===== config.mk =====
export PLATFORM = ihp-sg13g2
export DESIGN_NAME = npc_fetch_ctrl_flat
export DESIGN_NICKNAME = d
export VERILOG_FILES = /design/src/rtl/npc_fetch_ctrl_if.sv /design/src/rtl/npc_fetch_ctrl.sv /design/src/flat_wrapper.sv
export SDC_FILE = /design/constraint.sdc
export NUM_CORES = 1
export LEC_CHECK = 0
export BUFFER_PORTS_ARGS = -buffer_cell sg13g2_buf_2
export CAP_MARGIN = 10
export CORE_MARGIN = 17
export CORE_UTILIZATION = 61
export CTS_CLUSTER_SIZE = 7
export DETAILED_ROUTE_END_ITERATION = 10
export PLACE_DENSITY = 0.89
export SYNTH_ARGS = -nofsm -noshare
export SYNTH_HDL_FRONTEND = slang
export SYNTH_SLANG_ARGS = --single-unit

===== constraint.sdc =====
create_clock -name clk -period 2.1 [get_ports clk]
set_input_delay 0.21 -clock clk [delete_from_list [all_inputs] [get_ports clk]]
set_output_delay 0.21 -clock clk [all_outputs]
set_load 0.05 [all_outputs]

===== src/rtl/npc_fetch_ctrl_if.sv =====
// npc_fetch_ctrl_if
// Groups the instruction-memory, redirect and decode handshakes of the
// fetch controller into one bundle.
//   imem_req/imem_addr   : read request and word-aligned address to memory
//   imem_ack/imem_rdata  : memory accept/return strobe and instruction word
//   br_valid/br_target   : redirect request from execute and its target
//   inst_valid/inst/inst_pc/inst_ready : queue head offered to decode
// master is the fetch controller side, slave is the memory/execute/decode side.
interface npc_fetch_ctrl_if;
  logic        imem_req;
  logic [31:0] imem_addr;
  logic        imem_ack;
  logic [31:0] imem_rdata;
  logic        br_valid;
  logic [31:0] br_target;
  logic        inst_valid;
  logic [31:0] inst;
  logic [31:0] inst_pc;
  logic        inst_ready;

  modport master (
    output imem_req, imem_addr, inst_valid, inst, inst_pc,
    input  imem_ack, imem_rdata, br_valid, br_target, inst_ready
  );

  modport slave (
    input  imem_req, imem_addr, inst_valid, inst, inst_pc,
    output imem_ack, imem_rdata, br_valid, br_target, inst_ready
  );
endinterface


===== src/rtl/npc_fetch_ctrl.sv =====
// npc_fetch_ctrl
// Fetch controller sitting after the PC register. It reads instruction
// memory at the registered pc, buffers returned words in a 2-entry queue
// for decode and produces npc, which the PC register loads every edge.
// Stalls hold npc = pc; redirects drive npc = br_target (word aligned).
// Ports:
//   clk   : clock, all state updates on posedge
//   rst_n : synchronous active-low reset
//   pc    : current PC from the PC register
//   npc   : next PC for the PC register
//   bus   : memory / redirect / decode handshakes (master modport)
module npc_fetch_ctrl #(
  parameter logic [31:0] RESET_PC = 32'h0000_0000
) (
  input  logic             clk,
  input  logic             rst_n,
  input  logic [31:0]      pc,
  output logic [31:0]      npc,
  npc_fetch_ctrl_if.master bus
);

  typedef enum logic [1:0] {BOOT, FETCH, DRAIN} state_t;

  state_t      state, state_next;
  logic [1:0]  count;
  logic [31:0] slot0_word, slot0_pc;
  logic [31:0] slot1_word, slot1_pc;
  logic        req_pend;
  logic [31:0] drain_addr;
  logic        fetch_req;
  logic        push, pop, flush, latch_drain;
  logic [31:0] target;
  logic [31:0] pc_word;

  assign target  = bus.br_target & ~32'h3;
  assign pc_word = pc & ~32'h3;

  // Queue head is presented straight from registers, so decode never sees
  // a combinational path from imem_rdata.
  assign bus.inst_valid = (count != 2'd0);
  assign bus.inst       = slot0_word;
  assign bus.inst_pc    = slot0_pc;

  always_comb begin
    state_next  = state;
    npc         = pc;
    fetch_req   = 1'b0;
    push        = 1'b0;
    pop         = 1'b0;
    flush       = 1'b0;
    latch_drain = 1'b0;
    bus.imem_req  = 1'b0;
    bus.imem_addr = pc_word;
    case (state)
      BOOT: begin
        npc        = RESET_PC;
        state_next = FETCH;
      end
      FETCH: begin
        if (bus.br_valid) begin
          npc   = target;
          flush = 1'b1;
          // A request left unacknowledged last cycle is still owned by the
          // memory; it must be completed (and its data dropped) in DRAIN.
          if (req_pend) begin
            latch_drain = 1'b1;
            state_next  = DRAIN;
          end
        end else begin
          // Request gating uses the registered count, so a pop while full
          // only re-enables fetching on the following cycle.
          fetch_req    = (count != 2'd2);
          bus.imem_req = fetch_req;
          pop          = bus.inst_valid & bus.inst_ready;
          if (fetch_req && bus.imem_ack) begin
            push = 1'b1;
            npc  = pc + 32'd4;
          end
        end
      end
      DRAIN: begin
        bus.imem_req  = 1'b1;
        bus.imem_addr = drain_addr;
        if (bus.br_valid) begin
          npc = target;
        end
        // The abandoned transfer finishing ends the drain even if a new
        // redirect arrives alongside it; the redirect still steers npc.
        if (bus.imem_ack) begin
          state_next = FETCH;
        end
      end
      default: begin
        state_next = BOOT;
      end
    endcase
  end

  always_ff @(posedge clk) begin
    if (!rst_n) begin
      state      <= BOOT;
      count      <= 2'd0;
      slot0_word <= 32'h0;
      slot0_pc   <= 32'h0;
      slot1_word <= 32'h0;
      slot1_pc   <= 32'h0;
      req_pend   <= 1'b0;
      drain_addr <= 32'h0;
    end else begin
      state    <= state_next;
      req_pend <= bus.imem_req & ~bus.imem_ack;
      if (latch_drain) begin
        drain_addr <= pc_word;
      end
      if (flush) begin
        count <= 2'd0;
      end else begin
        case ({push, pop})
          2'b10: begin
            if (count == 2'd0) begin
              slot0_word <= bus.imem_rdata;
              slot0_pc   <= pc_word;
            end else begin
              slot1_word <= bus.imem_rdata;
              slot1_pc   <= pc_word;
            end
            count <= count + 2'd1;
          end
          2'b01: begin
            slot0_word <= slot1_word;
            slot0_pc   <= slot1_pc;
            count      <= count - 2'd1;
          end
          2'b11: begin
            // Push only happens below full, so count is 1 here: the new
            // word directly replaces the departing head.
            slot0_word <= bus.imem_rdata;
            slot0_pc   <= pc_word;
          end
          default: begin
          end
        endcase
      end
    end
  end

endmodule


===== src/flat_wrapper.sv =====
// flat-port wrapper written by rule: the top's interface ports become plain ports
module npc_fetch_ctrl_flat 
#(
  parameter logic [31:0] RESET_PC = 32'h0000_0000
)
  (clk, rst_n, pc, npc, bus_imem_req, bus_imem_addr, bus_inst_valid, bus_inst, bus_inst_pc, bus_imem_ack, bus_imem_rdata, bus_br_valid, bus_br_target, bus_inst_ready);
  npc_fetch_ctrl_if bus_i ();
  input  logic clk;
  input  logic rst_n;
  input  logic [31:0] pc;
  output logic [31:0] npc;
  output wire logic [$bits(bus_i.imem_req)-1:0] bus_imem_req;
  output wire logic [$bits(bus_i.imem_addr)-1:0] bus_imem_addr;
  output wire logic [$bits(bus_i.inst_valid)-1:0] bus_inst_valid;
  output wire logic [$bits(bus_i.inst)-1:0] bus_inst;
  output wire logic [$bits(bus_i.inst_pc)-1:0] bus_inst_pc;
  input wire logic [$bits(bus_i.imem_ack)-1:0] bus_imem_ack;
  input wire logic [$bits(bus_i.imem_rdata)-1:0] bus_imem_rdata;
  input wire logic [$bits(bus_i.br_valid)-1:0] bus_br_valid;
  input wire logic [$bits(bus_i.br_target)-1:0] bus_br_target;
  input wire logic [$bits(bus_i.inst_ready)-1:0] bus_inst_ready;
  assign bus_imem_req = bus_i.imem_req;
  assign bus_imem_addr = bus_i.imem_addr;
  assign bus_inst_valid = bus_i.inst_valid;
  assign bus_inst = bus_i.inst;
  assign bus_inst_pc = bus_i.inst_pc;
  assign bus_i.imem_ack = bus_imem_ack;
  assign bus_i.imem_rdata = bus_imem_rdata;
  assign bus_i.br_valid = bus_br_valid;
  assign bus_i.br_target = bus_br_target;
  assign bus_i.inst_ready = bus_inst_ready;
  npc_fetch_ctrl #(.RESET_PC(RESET_PC)) u_core (.clk(clk), .rst_n(rst_n), .pc(pc), .npc(npc), .bus(bus_i));
endmodule

Yosys cells after proc, flatten, opt, wreduce, memory -nomap -nowiden
Index checks and enable logic that the tools add are counted.

Add/sub/neg operators: 3. Multiply operators: 0. Divide/modulo/power cells: 0. Magnitude comparators: 0. Equal/unequal tests: 10. Shift operators: 0. Muxes and demuxes: 26. Bitwise gates (word level): 6. Reduce and logical (&&, ||, !) cells: 10.

Operators with widths (number): $pmux W32 S3 (3); $mux W32 (6); $add A32 B3 Y32 const B (1); $mux W1 (11); $reduce_and A3 Y1 (3); $eq A2 B2 Y1 const B (3); $mux W2 (3); $ne A2 B2 Y1 const B (3); $pmux W2 S3 (1); $eq A2 B1 Y1 const B (2); $logic_not A2 Y1 (2); $ne A2 B1 Y1 const B (2); $not A1 Y1 (4); $pmux W2 S2 (1); $reduce_bool A2 Y1 (2); $reduce_bool A3 Y1 (1); $add A2 B1 Y2 const B (1); $and A1 B1 Y1 (2); $pmux W1 S2 (1); $reduce_or A2 Y1 (1); $sub A2 B1 Y2 const B (1); $logic_and A1 B1 Y1 (1).

Register bits after elaboration: 161. Bits in latches: 0. Memory bits (writable): 0. ROM bits: 0. Input port bits: 101. Output and inout bits: 130. Word-level logic and storage cells: 63. Memories kept: 0.

Logic depth before layout (Yosys ltp)
Gate-level depths: netlist (run 1).

Depth after elaboration: 8. Gate-level depth with buffers: 10.

Worst setup path after synthesis (run 1)
Ideal clock, no wire load.

Kind: input to output. Start point: input pc[4]. End point: output npc[23]. Arrival time: 1.633 ns. Required time: 1.890 ns. Slack: 0.257 ns. Stages: 10. Path buffers: 4. Cells stage by stage: buf_16 > and3_1 > buf_8 > and4_2 > and3_1 > buf_8 > and3_1 > buf_8 > nand3b_1 > nand4_1.

Word-level cells in the longest chain between the ends: 4.

RTL lines: start: declaration (RTL line flat_wrapper.sv:10) `input logic [31:0] pc;`; $add A32 B3 Y32 (RTL line npc_fetch_ctrl.sv:77) `npc = pc + 32'd4;`; $mux W32 (RTL line npc_fetch_ctrl.sv:75) `if (fetch_req && bus.imem_ack) begin`; $mux W32 (RTL line npc_fetch_ctrl.sv:60) `if (bus.br_valid) begin`; $pmux W32 S3 (RTL line npc_fetch_ctrl.sv:54) `case (state)`; end: declaration (RTL line flat_wrapper.sv:11) `output logic [31:0] npc;`.

No other way between the ends.

Worst setup path in the final report (run 1)
Start point: register u_core.state[0]. End point: output npc[6].

Word-level cells in the longest chain between the ends: 2. Elaborated cells on any way between the ends: 4.

RTL lines: start: declaration (RTL line npc_fetch_ctrl.sv:24) `state_t state, state_next;`; start signal: assignment (RTL line npc_fetch_ctrl.sv:110) `state <= state_next;`; $eq A2 B2 Y1 (tied with other cells) (RTL line npc_fetch_ctrl.sv:54); $pmux W32 S3 * (RTL line npc_fetch_ctrl.sv:54).

Mark *: on every way between the ends. The rest lies on a longest branch, timed or not.

==> results.json, run 1 <==
{
  "outcome": "finished, violations left",
  "violations": "fanout limit",
  "maxSlewViolCount": 0,
  "dp.cells": 1407,
  "antenna_cells": 0,
  "final_area_sq_mm": 0.02254,
  "h-tree-depth": 5,
  "synth-compound-area-share_pct": 6.531,
  "holdPathStages": 3,
  "synth_area_sq_mm": 0.01819,
  "tapCellCount": 0,
  "die_h_um": 206.7,
  "dr.pass1.iters": 5,
  "timing.rr.end": "u_core.bus.inst_pc[3]",
  "antenna_left": 0,
  "die_area_sq_mm": 0.04271,
  "use_metal4_pct": 0.7580,
  "grt_pass1_wl_um": 64110,
  "layout_commonest_cell": "mux2_1",
  "worstSetupPathType": "reg -> out",
  "post_synth.cell_area_avg_sq_um": 17.99,
  "drc": 0,
  "rsz0062_at_grt": "true",
  "setup_viol": 0,
  "r2r_cells": 9,
  "placed_area_sq_mm": 0.02096,
  "clock_latency_ps": 380,
  "worstPathMaxFanout": 6,
  "min_from": "bus_imem_rdata[13]",
  "grtUsagemetal3_pct": 19.98,
  "yosys.area_share.simple_pct": 17.87,
  "maxCapViolations": 0,
  "crit_path_max_incr_delay_ps": 250,
  "yosys_most_used_dff": "dfrbpq_1",
  "hpwlAfterDp_um": 31920,
  "rows": 45,
  "ios": 231,
  "crit_path_start_kind": "flip-flop",
  "tightest_slew_ps": 326.5,
  "fin_hold_ws_ps": 113.3,
  "total_leakage_power_nw": 597.6,
  "drive_gt1_share_pct": 21.42,
  "dpl_worst_slack_ps": 201.9,
  "ys_seq_elements": 159,
  "overflow": 0,
  "top_usage_layer": "Metal2",
  "clock_skew_ps": 22.23,
  "yosys_warnings": 1,
  "rrSetupSlack_ps": 210,
  "grt_pass1_vias": 8828,
  "crit_slowest_cell": "and4_1",
  "grt_max_degree": 17,
  "drt_iter0_drc": 530,
  "synth_comb_area_leader": "multiplexers",
  "synth.area.mux_share_pct": 24.29,
  "n_fill_cell": 1197,
  "regArea_sq_mm": 0.007791,
  "layout_common_cells": "mux2_1 (239), buf_2 (237), and2_1 (171), tiehi (159), dfrbpq_1 (158)",
  "stdcell_count": 1461,
  "min_period_ps": 1997,
  "ctsLongestPathBuffers": 3,
  "gp_congestion": 0.5843,
  "fmax_mhz": 500.7,
  "startpoint": "u_core.state[0]",
  "clkTransAtPathRegs_ps": 30,
  "power.total_mw": 8.307,
  "synthXorXnorAreaFrac_pct": 0.1596,
  "vias_per_cell": 5.949,
  "antenna_found_initial": 0,
  "initial_core_util_pct": 62.04,
  "hold_viol": 0,
  "critical_path_arrival_ps": 1790,
  "root_buffer": "buf_8",
  "worstPathCellList": "nor2b_2 > and4_1 > a21oi_1 > nor2_1 > o21ai_1 > a221oi_1 > buf_2",
  "seq_area_frac_synth_pct": 42.83,
  "multi_input_area_sq_mm": 0.008898,
  "cp-end-kind": "output port",
  "drv_fanout": 1,
  "die-width_um": 206.7,
  "syn_to_final_growth_pct": 23.96,
  "drt-total-wl_um": 42800,
  "synth.distinct_cells": 36,
  "min_path_type": "in -> reg",
  "tritoncts": "built",
  "place.port_buffers": 224,
  "finalCritPeriodShare_pct": 95.10,
  "slew_headroom_pct": 86.98,
  "vias": 8691,
  "grt_util_metal2_pct": 33.38,
  "coreArea_sq_mm": 0.02931,
  "setup_ws_ps": 102.9,
  "netlist_instances": 1011,
  "nets": 1563,
  "wl_per_cell_um": 29.29,
  "numCtsBuffers": 49,
  "p_per_area_mw_per_mm2": 368.5,
  "clock-sinks": 159,
  "timing.rr.start": "u_core.state[1]",
  "grtUsageTotal_pct": 13.16,
  "crit_required_ps": 1890,
  "vdd_ir_drop_max_v": 0.007493,
  "min_to": "u_core.slot1_word[13]"
}
## area by class of cell
cell class | instances | area share (%)
inverters | 16 | 0.3863
multi-input cells | 718 | 39.47
flip-flops and latches | 159 | 34.56
repair buffers | 355 | 13.64
clock inverters | 1 | 0.02414
clock buffers | 49 | 6.672
tie cells | 163 | 5.247
## worst max path at each step
stage	slack, ps	end	depth (start not counted)
floorplan	260	npc[23]	10
global placement	230	npc[28]	8
detailed placement	200	npc[30]	9
CTS	1	npc[6]	7
global route	-60	npc[6]	7
finish	100	npc[6]	7
## metrics by stage
step | utilization, % | setup TNS [ps]
after floorplan | - | 0
after global placement | 71.49 | 0
after CTS | 76.71 | 0
after detailed placement | 71.52 | 0
after global routing | 76.91 | -60.08
final | 76.91 | 0
## synth_stat cells, types with 15 or more instances
cell / count / area [sq um]
a21oi_1: 21 / 190.5
a22oi_1: 20 / 217.0
and2_1: 171 / 1551
buf_1: 59 / 428.2
buf_2: 17 / 154.2
buf_4: 15 / 217.7
buf_8: 24 / 566.1
dfrbpq_1: 159 / 7789
inv_1: 16 / 87.09
mux2_1: 239 / 4336
nand2_1: 55 / 399.2
nand3_1: 28 / 254.0
nand4_1: 17 / 185.1
nor2_1: 19 / 137.9
o21ai_1: 70 / 635.0
## worst max-delay path, delay by kind of cell (launching register included)
kind | cells | cell delay [ps]
and+or+nand+nor | 3 | 580
AOI/OAI and AO/OA | 3 | 400
DFF | 1 | 230
buffers and inverters | 1 | 210
## state kept, by name, summed over array words and instances, names as in the netlist
register / cells
u_core.bus.inst: 32
u_core.slot1_word: 32
u_core.bus.inst_pc: 30
u_core.drain_addr: 30
u_core.slot1_pc: 30
u_core.count: 2
u_core.state: 2
u_core.req_pend: 1
## what timing repair did
item                                    4_1_cts  5_1_grt
setup buffers                                 0        4
hold buffers                                  0        0
pin swaps                                     0        1
gates resized for setup                       5       10
endpoints found under the setup margin       16       31
## logic make-up (layout without fill, tap and decap cells)
kind of cell | count (synthesis) | count (layout)
AOI/OAI and AO/OA | 122 | 122
xor gates and xnor gates | 2 | 2
buffers and inverters | 132 | 421
DFF | 159 | 159
muxes | 243 | 243
other | 2 | 163
and+or+nand+nor | 351 | 351
## metal layers
layer	vias up	wire length (um)
Metal2	3975	21960
Metal5	-	19
Metal1	4345	-
Metal4	2	2411
Metal3	369	18410
## power by group
| part | total, mW | internal [mW] | switching, mW |
|---|---|---|---|
| Sequential | 4.19 | 4.17 | 0.0207 |
| Clock | 3.29 | 2.26 | 1.03 |
| Combinational | 0.831 | 0.299 | 0.533 |
| Total | 8.31 | 6.73 | 1.58 |
(Power assumes the default switching activity.)
==> inputs of run 2 (changes only) <==
ABC_AREA = 1   (was unset)
CELL_PAD_IN_SITES_DETAIL_PLACEMENT = 2   (was unset)
CELL_PAD_IN_SITES_GLOBAL_PLACEMENT = 2   (was unset)
CORE_UTILIZATION = 37   (was 61)
PLACE_DENSITY = unset   (was 0.89)
PLACE_DENSITY_LB_ADDON = 0.1   (was unset)
==> run 2 against run 1 <==
The run still ends with fanout limit unresolved; sequential cell count did not move; core utilization fell by 28 points; register-to-register slack improved by 60 ps; sequential power rose by 1%; design area fell by 4.2%; worst setup slack got worse by 44 ps; sequential share of layout area rose by 1.5 points; critical endpoint is now npc[28]; largest cell class is now registers.
==> results.json, run 2 <==
{
  "r2r_cells": 12,
  "grt_max_degree": 17,
  "layout_commonest_cell": "o21ai_1",
  "rrSetupSlack_ps": 270,
  "fin_hold_ws_ps": 59.65,
  "ys_seq_elements": 159,
  "root_buffer": "buf_8",
  "vias": 9397,
  "drt-total-wl_um": 48870,
  "endpoint": "npc[28]",
  "finalCritPeriodShare_pct": 97.19,
  "tapCellCount": 0,
  "crit_path_max_incr_delay_ps": 360,
  "setup_viol": 0,
  "drv_fanout": 1,
  "total_leakage_power_nw": 1479,
  "antenna_left": 0,
  "drt_iter0_drc": 474,
  "grt_pass1_wl_um": 73510,
  "ys_top_cells_by_area": "dfrbpq_1 (46%), o21ai_1 (14%), a21oi_1 (11%)",
  "startpoint": "bus_imem_ack",
  "coreArea_sq_mm": 0.04411,
  "maxCapViolations": 0,
  "worstSetupPathType": "in -> out",
  "p_per_area_mw_per_mm2": 392.1,
  "drc": 0,
  "critical_path_arrival_ps": 1830,
  "die_h_um": 246.9,
  "worstPathCellList": "dlygate4sd3_1 > buf_2 > inv_2 > nor2_2 > nand4_1 > buf_2 > nor2_2 > nand2_2 > nor2b_2 > buf_1 > a22oi_1 > o21ai_1 > buf_2",
  "finalSetupTns_ps": 0,
  "synth_most_common_cell": "o21ai_1",
  "rows": 55,
  "h-tree-depth": 5,
  "dr.pass1.iters": 4,
  "cpLargestDelayFamily": "buffers and inverters",
  "netlist_instances": 1180,
  "final_core_util_pct": 48.94,
  "cp_num_cells": 13,
  "tritoncts": "built",
  "synth.distinct_cells": 31,
  "grt_pass1_vias": 10210,
  "hpwlAfterDp_um": 38250,
  "vias_per_cell": 5.610,
  "min_period_ps": 2041,
  "crit_required_ps": 1890,
  "fmax_mhz": 490.0,
  "hold_viol": 0,
  "drive_gt1_share_pct": 20.66,
  "wl_per_cell_um": 29.18,
  "crit_path_start_kind": "input pin",
  "gp_congestion": 0.5550,
  "die-width_um": 246.9,
  "yosys_warnings": 1,
  "timing.rr.end": "u_core.bus.inst[25]",
  "synth_area_sq_mm": 0.01677,
  "antenna_cells": 0,
  "min_path_type": "in -> reg",
  "yosysTopAreaCellShare_pct": 46.45,
  "clkTransAtPathRegs_ps": 20,
  "synth_top_area_cell": "dfrbpq_1",
  "cp-end-kind": "output port",
  "antenna_found_initial": 0,
  "clock-sinks": 159,
  "seq_area_frac_synth_pct": 46.45,
  "vdd_ir_drop_max_v": 0.01162,
  "worstPathMaxFanout": 4,
  "cp_common_cell": "buf_2",
  "die_area_sq_mm": 0.06096,
  "clock_latency_ps": 370,
  "layout_common_cells": "o21ai_1 (260), buf_2 (238), a21oi_1 (203), tiehi (159), dfrbpq_1 (157)",
  "power.total_mw": 8.464,
  "initial_core_util_pct": 38.02,
  "grtUsageTotal_pct": 10.40,
  "place.port_buffers": 224,
  "path_buf_inv": 6,
  "tightest_slew_ps": 269.1,
  "ios": 231,
  "ctsLongestPathBuffers": 3,
  "yosys_most_used_dff": "dfrbpq_1",
  "violations": "fanout limit",
  "clock_skew_ps": 9.364,
  "slew_headroom_pct": 89.27,
  "maxSlewViolCount": 0,
  "outcome": "finished, violations left",
  "timing.rr.start": "u_core.state[0]",
  "nets": 1777,
  "crit_slowest_cell": "dlygate4sd3_1",
  "post_synth.cell_area_avg_sq_um": 14.21,
  "overflow": 0,
  "syn_to_final_growth_pct": 28.72,
  "synth.top_cells.by_count": "o21ai_1 (260), a21oi_1 (203), dfrbpq_1 (159)",
  "numCtsBuffers": 49
}
-- run 2: routing by layer --
metal / vias up / GRT usage (%) / part of all wire, % / routed length (um)
Metal5: - / 0 / 0 / 0
Metal4: 0 / 0 / 1.5 / 757
Metal3: 102 / 16.16 / 43 / 21010
Metal2: 4364 / 26.52 / 55 / 27110
Metal1: 4931 / - / - / -
-- run 2: power breakdown --
part,total (mW),internal (mW),switching (mW)
Clock,3.33,2.26,1.07
Combinational,0.896,0.255,0.640
Sequential,4.24,4.21,0.0290
Total,8.46,6.72,1.74
-- run 2: metrics by stage --
stage | std cells | instance area (sq um) | setup WS (ps)
6_report | 1675 | 21590 | 59.04
5_1_grt | 1675 | 21590 | -43.91
4_1_cts | 1665 | 21400 | 19.56
3_5_place_dp | 1610 | 19830 | 165.3
3_3_place_gp | 1610 | 19830 | 173.1
2_1_floorplan | 1341 | 17940 | 503.2
-- run 2: what timing repair did --
| action | CTS | global route |
|---|---|---|
| resized for setup | 6 | 27 |
| endpoints found under the setup margin | 34 | 31 |
| hold endpoints to repair | 1 | 0 |
| setup buffers | 4 | 10 |
| hold buffers | 1 | 0 |
| pin swaps | 2 | 9 |
-- run 2: layout make-up --
type	count	area, sq um
Clock buffer	49	1504
Clock inverter	1	5.443
Fill cell	2980	22520
Inverter	123	718.5
Multi-Input combinational cell	790	6989
Sequential cell	159	7793
Tie cell	163	1183
Timing Repair Buffer	390	3395
-- run 2: kinds of logic (layout without fill, tap and decap cells) --
logic type      count (synthesis)  after routing  share of synthesized area (%)
buf+inv                       229            563                          12.14
mux                             1              1                         0.1082
simple gates                  297            297                          14.23
other cells                     2            163                        0.08656
compound gates                492            492                          26.99
flops                         159            159                          46.45
-- run 2: worst min path at each step --
stage / start / depth (start not counted) / slack, ps / endpoint
global route: bus_imem_rdata[5] / 3 / 30 / u_core.slot1_word[5]
floorplan: u_core.drain_addr[10] / 2 / 270 / u_core.drain_addr[10]
global placement: u_core.drain_addr[12] / 2 / 280 / u_core.drain_addr[12]
detailed placement: u_core.drain_addr[5] / 2 / 280 / u_core.drain_addr[5]
finish: bus_imem_rdata[5] / 3 / 60 / u_core.slot1_word[5]
CTS: bus_imem_rdata[5] / 3 / 30 / u_core.slot1_word[5]
-- run 2: worst register-to-register path, stage by stage, from the launching register on --
cell and delay, ps:
dfrbpq_1 260, inv_2 80, nor2_2 180, inv_8 60, nor2_2 150, buf_1 110
nand2_1 50, o21ai_1 160, buf_8 130, buf_1 160, buf_1 200, o21ai_1 90
a21oi_1 70
==> inputs of run 3 (changes only) <==
ABC_AREA = 0   (was 1)
CORE_UTILIZATION = 41   (was 37)
GPL_TIMING_DRIVEN = 0   (was unset)
SKIP_LAST_GASP = 1   (was unset)
==> run 3 against run 2 <==
The flow still finishes with violations (fanout limit); via count down 6.6%; routed wire length grew 15%; largest power group unchanged; clock power is 2% higher; core utilization rose by 5.0 points; combinational power increased by 4.4%; largest cell class is now multi-input gates; sequential cell count unchanged; count of clock-buffer cells in the layout unchanged; sequential share of layout area decreased by 3.1 points; critical path depth fell by 2; sequential power shrank 1%; first-iteration DRC count down 3.0%; worst setup slack got worse by 18 ps.
==> results.json, run 3 (same netlist as run 1, synthesis figures left out) <==
{
  "setup_viol": 0,
  "min_from": "pc[28]",
  "clock-sinks": 159,
  "wl_per_cell_um": 37.07,
  "crit_path_max_incr_delay_ps": 250,
  "drv_fanout": 1,
  "nets": 1615,
  "cpLargestDelayFamily": "simple AND/OR/NAND/NOR gates",
  "hold_buffers": 0,
  "antenna_cells": 0,
  "clock_latency_ps": 370,
  "setup_ws_ps": 41.26,
  "tightest_slew_ps": 337.4,
  "drt_iter0_drc": 460,
  "grt_max_degree": 17,
  "vdd_ir_drop_max_v": 0.007325,
  "place.port_buffers": 196,
  "min_path_type": "in -> reg",
  "ctsLongestPathBuffers": 3,
  "power.total_mw": 8.502,
  "crit_required_ps": 1890,
  "dpl_worst_slack_ps": -321.7,
  "min_to": "u_core.drain_addr[28]",
  "vias": 8781,
  "numCtsBuffers": 49,
  "grtUsageTotal_pct": 12.23,
  "antenna_found_initial": 0,
  "p_per_area_mw_per_mm2": 360.5,
  "min_period_ps": 2059,
  "grt_pass1_vias": 9682,
  "crit_slowest_cell": "nand4_1",
  "total_leakage_power_nw": 1394,
  "vias_per_cell": 5.804,
  "p_int_mw": 6.775,
  "antenna_left": 0,
  "maxCapViolations": 0,
  "hold_viol": 0,
  "p_seq_share_pct": 49.2,
  "fmax_mhz": 485.7,
  "outcome": "finished, violations left",
  "die-width_um": 244.6,
  "clock_skew_ps": 6.371,
  "tritoncts": "built",
  "ios": 231,
  "h-tree-depth": 5,
  "fin_hold_ws_ps": 112.8,
  "switching_share_pct": 20.30,
  "layout_commonest_cell": "mux2_1",
  "cp-end-kind": "output port",
  "rrSetupSlack_ps": 150,
  "finalCritPeriodShare_pct": 98.04,
  "die_area_sq_mm": 0.05983,
  "dp.cells": 1456,
  "p_comb_share_pct": 11.0,
  "rsz0062_at_grt": "true",
  "grt_pass1_wl_um": 80490,
  "switchingPower_mw": 1.726,
  "timing.rr.end": "u_core.slot1_word[4]",
  "holdPathStages": 3,
  "worstSetupPathType": "in -> out",
  "timing.rr.start": "u_core.state[0]",
  "coreArea_sq_mm": 0.04371,
  "crit_path_start_kind": "input pin",
  "gp_congestion": 0.5364,
  "syn_to_final_growth_pct": 29.67,
  "clkTransAtPathRegs_ps": 30,
  "stdcell_count": 1513,
  "cp_common_cell": "buf_1",
  "violations": "fanout limit",
  "hpwlAfterDp_um": 43910,
  "initial_core_util_pct": 41.61,
  "die_h_um": 244.6,
  "root_buffer": "buf_8",
  "drive_gt1_share_pct": 23.33,
  "dr.pass1.iters": 4,
  "tapCellCount": 0,
  "clockPowerShare_pct": 39.8,
  "rows": 55,
  "drt-total-wl_um": 56090,
  "overflow": 0,
  "slew_headroom_pct": 86.54,
  "r2r_cells": 12,
  "path_buf_inv": 5,
  "worstPathCellList": "buf_8 > buf_1 > nand4_1 > nor4_2 > and3_2 > buf_1 > buf_1 > nand2_1 > nand3_1 > nand4_1 > buf_2",
  "maxSlewViolCount": 0,
  "critical_path_arrival_ps": 1850,
  "drc": 0,
  "worstPathMaxFanout": 8,
  "layout_common_cells": "mux2_1 (239), buf_2 (220), and2_1 (171), tiehi (159), dfrbpq_1 (158)",
  "finalSetupTns_ps": 0
}
[run 3: power by group through the flow]
stage	clock [mW]	sequential [mW]	combinational, mW
floorplan	0	4.28	0.517
global placement	0	4.22	0.846
detailed placement	0	4.22	0.900
CTS	3.40	4.19	0.922
global route	3.54	4.19	1.00
finish	3.38	4.18	0.935
[run 3: worst register-to-register path, stage delays in order, from the launching register on]
cell and delay [ps]:
dfrbpq_1 170, buf_4 100, buf_8 90, nor2b_2 110, buf_8 100, nand2_2 150, nor3_2 150, buf_8 110
buf_4 160, buf_8 110, buf_1 250, mux2_1 240, and2_1 90
[run 3: what timing repair did]
item,in CTS,in global routing
setup buffers,5,7
endpoints found under the setup margin,121,94
pin swaps,8,5
hold endpoints to repair,0,0
resized for setup,45,30
[run 3: area by class of cell]
type                    instances  area, sq um
tie cells                     163         1183
clock inverters                 1        5.443
multi-input cells             718         8911
plain buffers                 112         1377
flip-flops and latches        159         7791
repair buffers                295         2722
fillers                      2685        20130
inverters                      16        88.91
clock buffers                  49         1504
[run 3: worst max path at each step]
| stage | from | to | slack (ps) | depth (start not counted) |
|---|---|---|---|---|
| after floorplan | pc[4] | npc[23] | 260 | 10 |
| after global placement | pc[17] | npc[23] | 150 | 10 |
| after detailed placement | u_core.state[0] | u_core.slot1_pc[9] | -320 | 12 |
| after CTS | u_core.count[0] | npc[28] | -40 | 10 |
| after global routing | pc[13] | npc[27] | -60 | 11 |
| final | pc[13] | npc[22] | 40 | 11 |
[run 3: metrics by stage]
step	cell area, sq um	utilization [%]
6_report	23580	53.95
5_1_grt	23580	53.95
4_1_cts	23450	53.66
3_5_place_dp	21770	49.81
3_3_place_gp	21130	48.35
2_1_floorplan	19350	-
[run 3: per-layer routing]
layer,wire length (um),vias up,GRT usage [%],share of wire [%]
Metal1,-,4447,-,-
Metal2,30400,4179,30.72,54
Metal3,24370,155,19.01,43
Metal4,1329,0,0.4310,2.4
Metal5,0,-,0,0
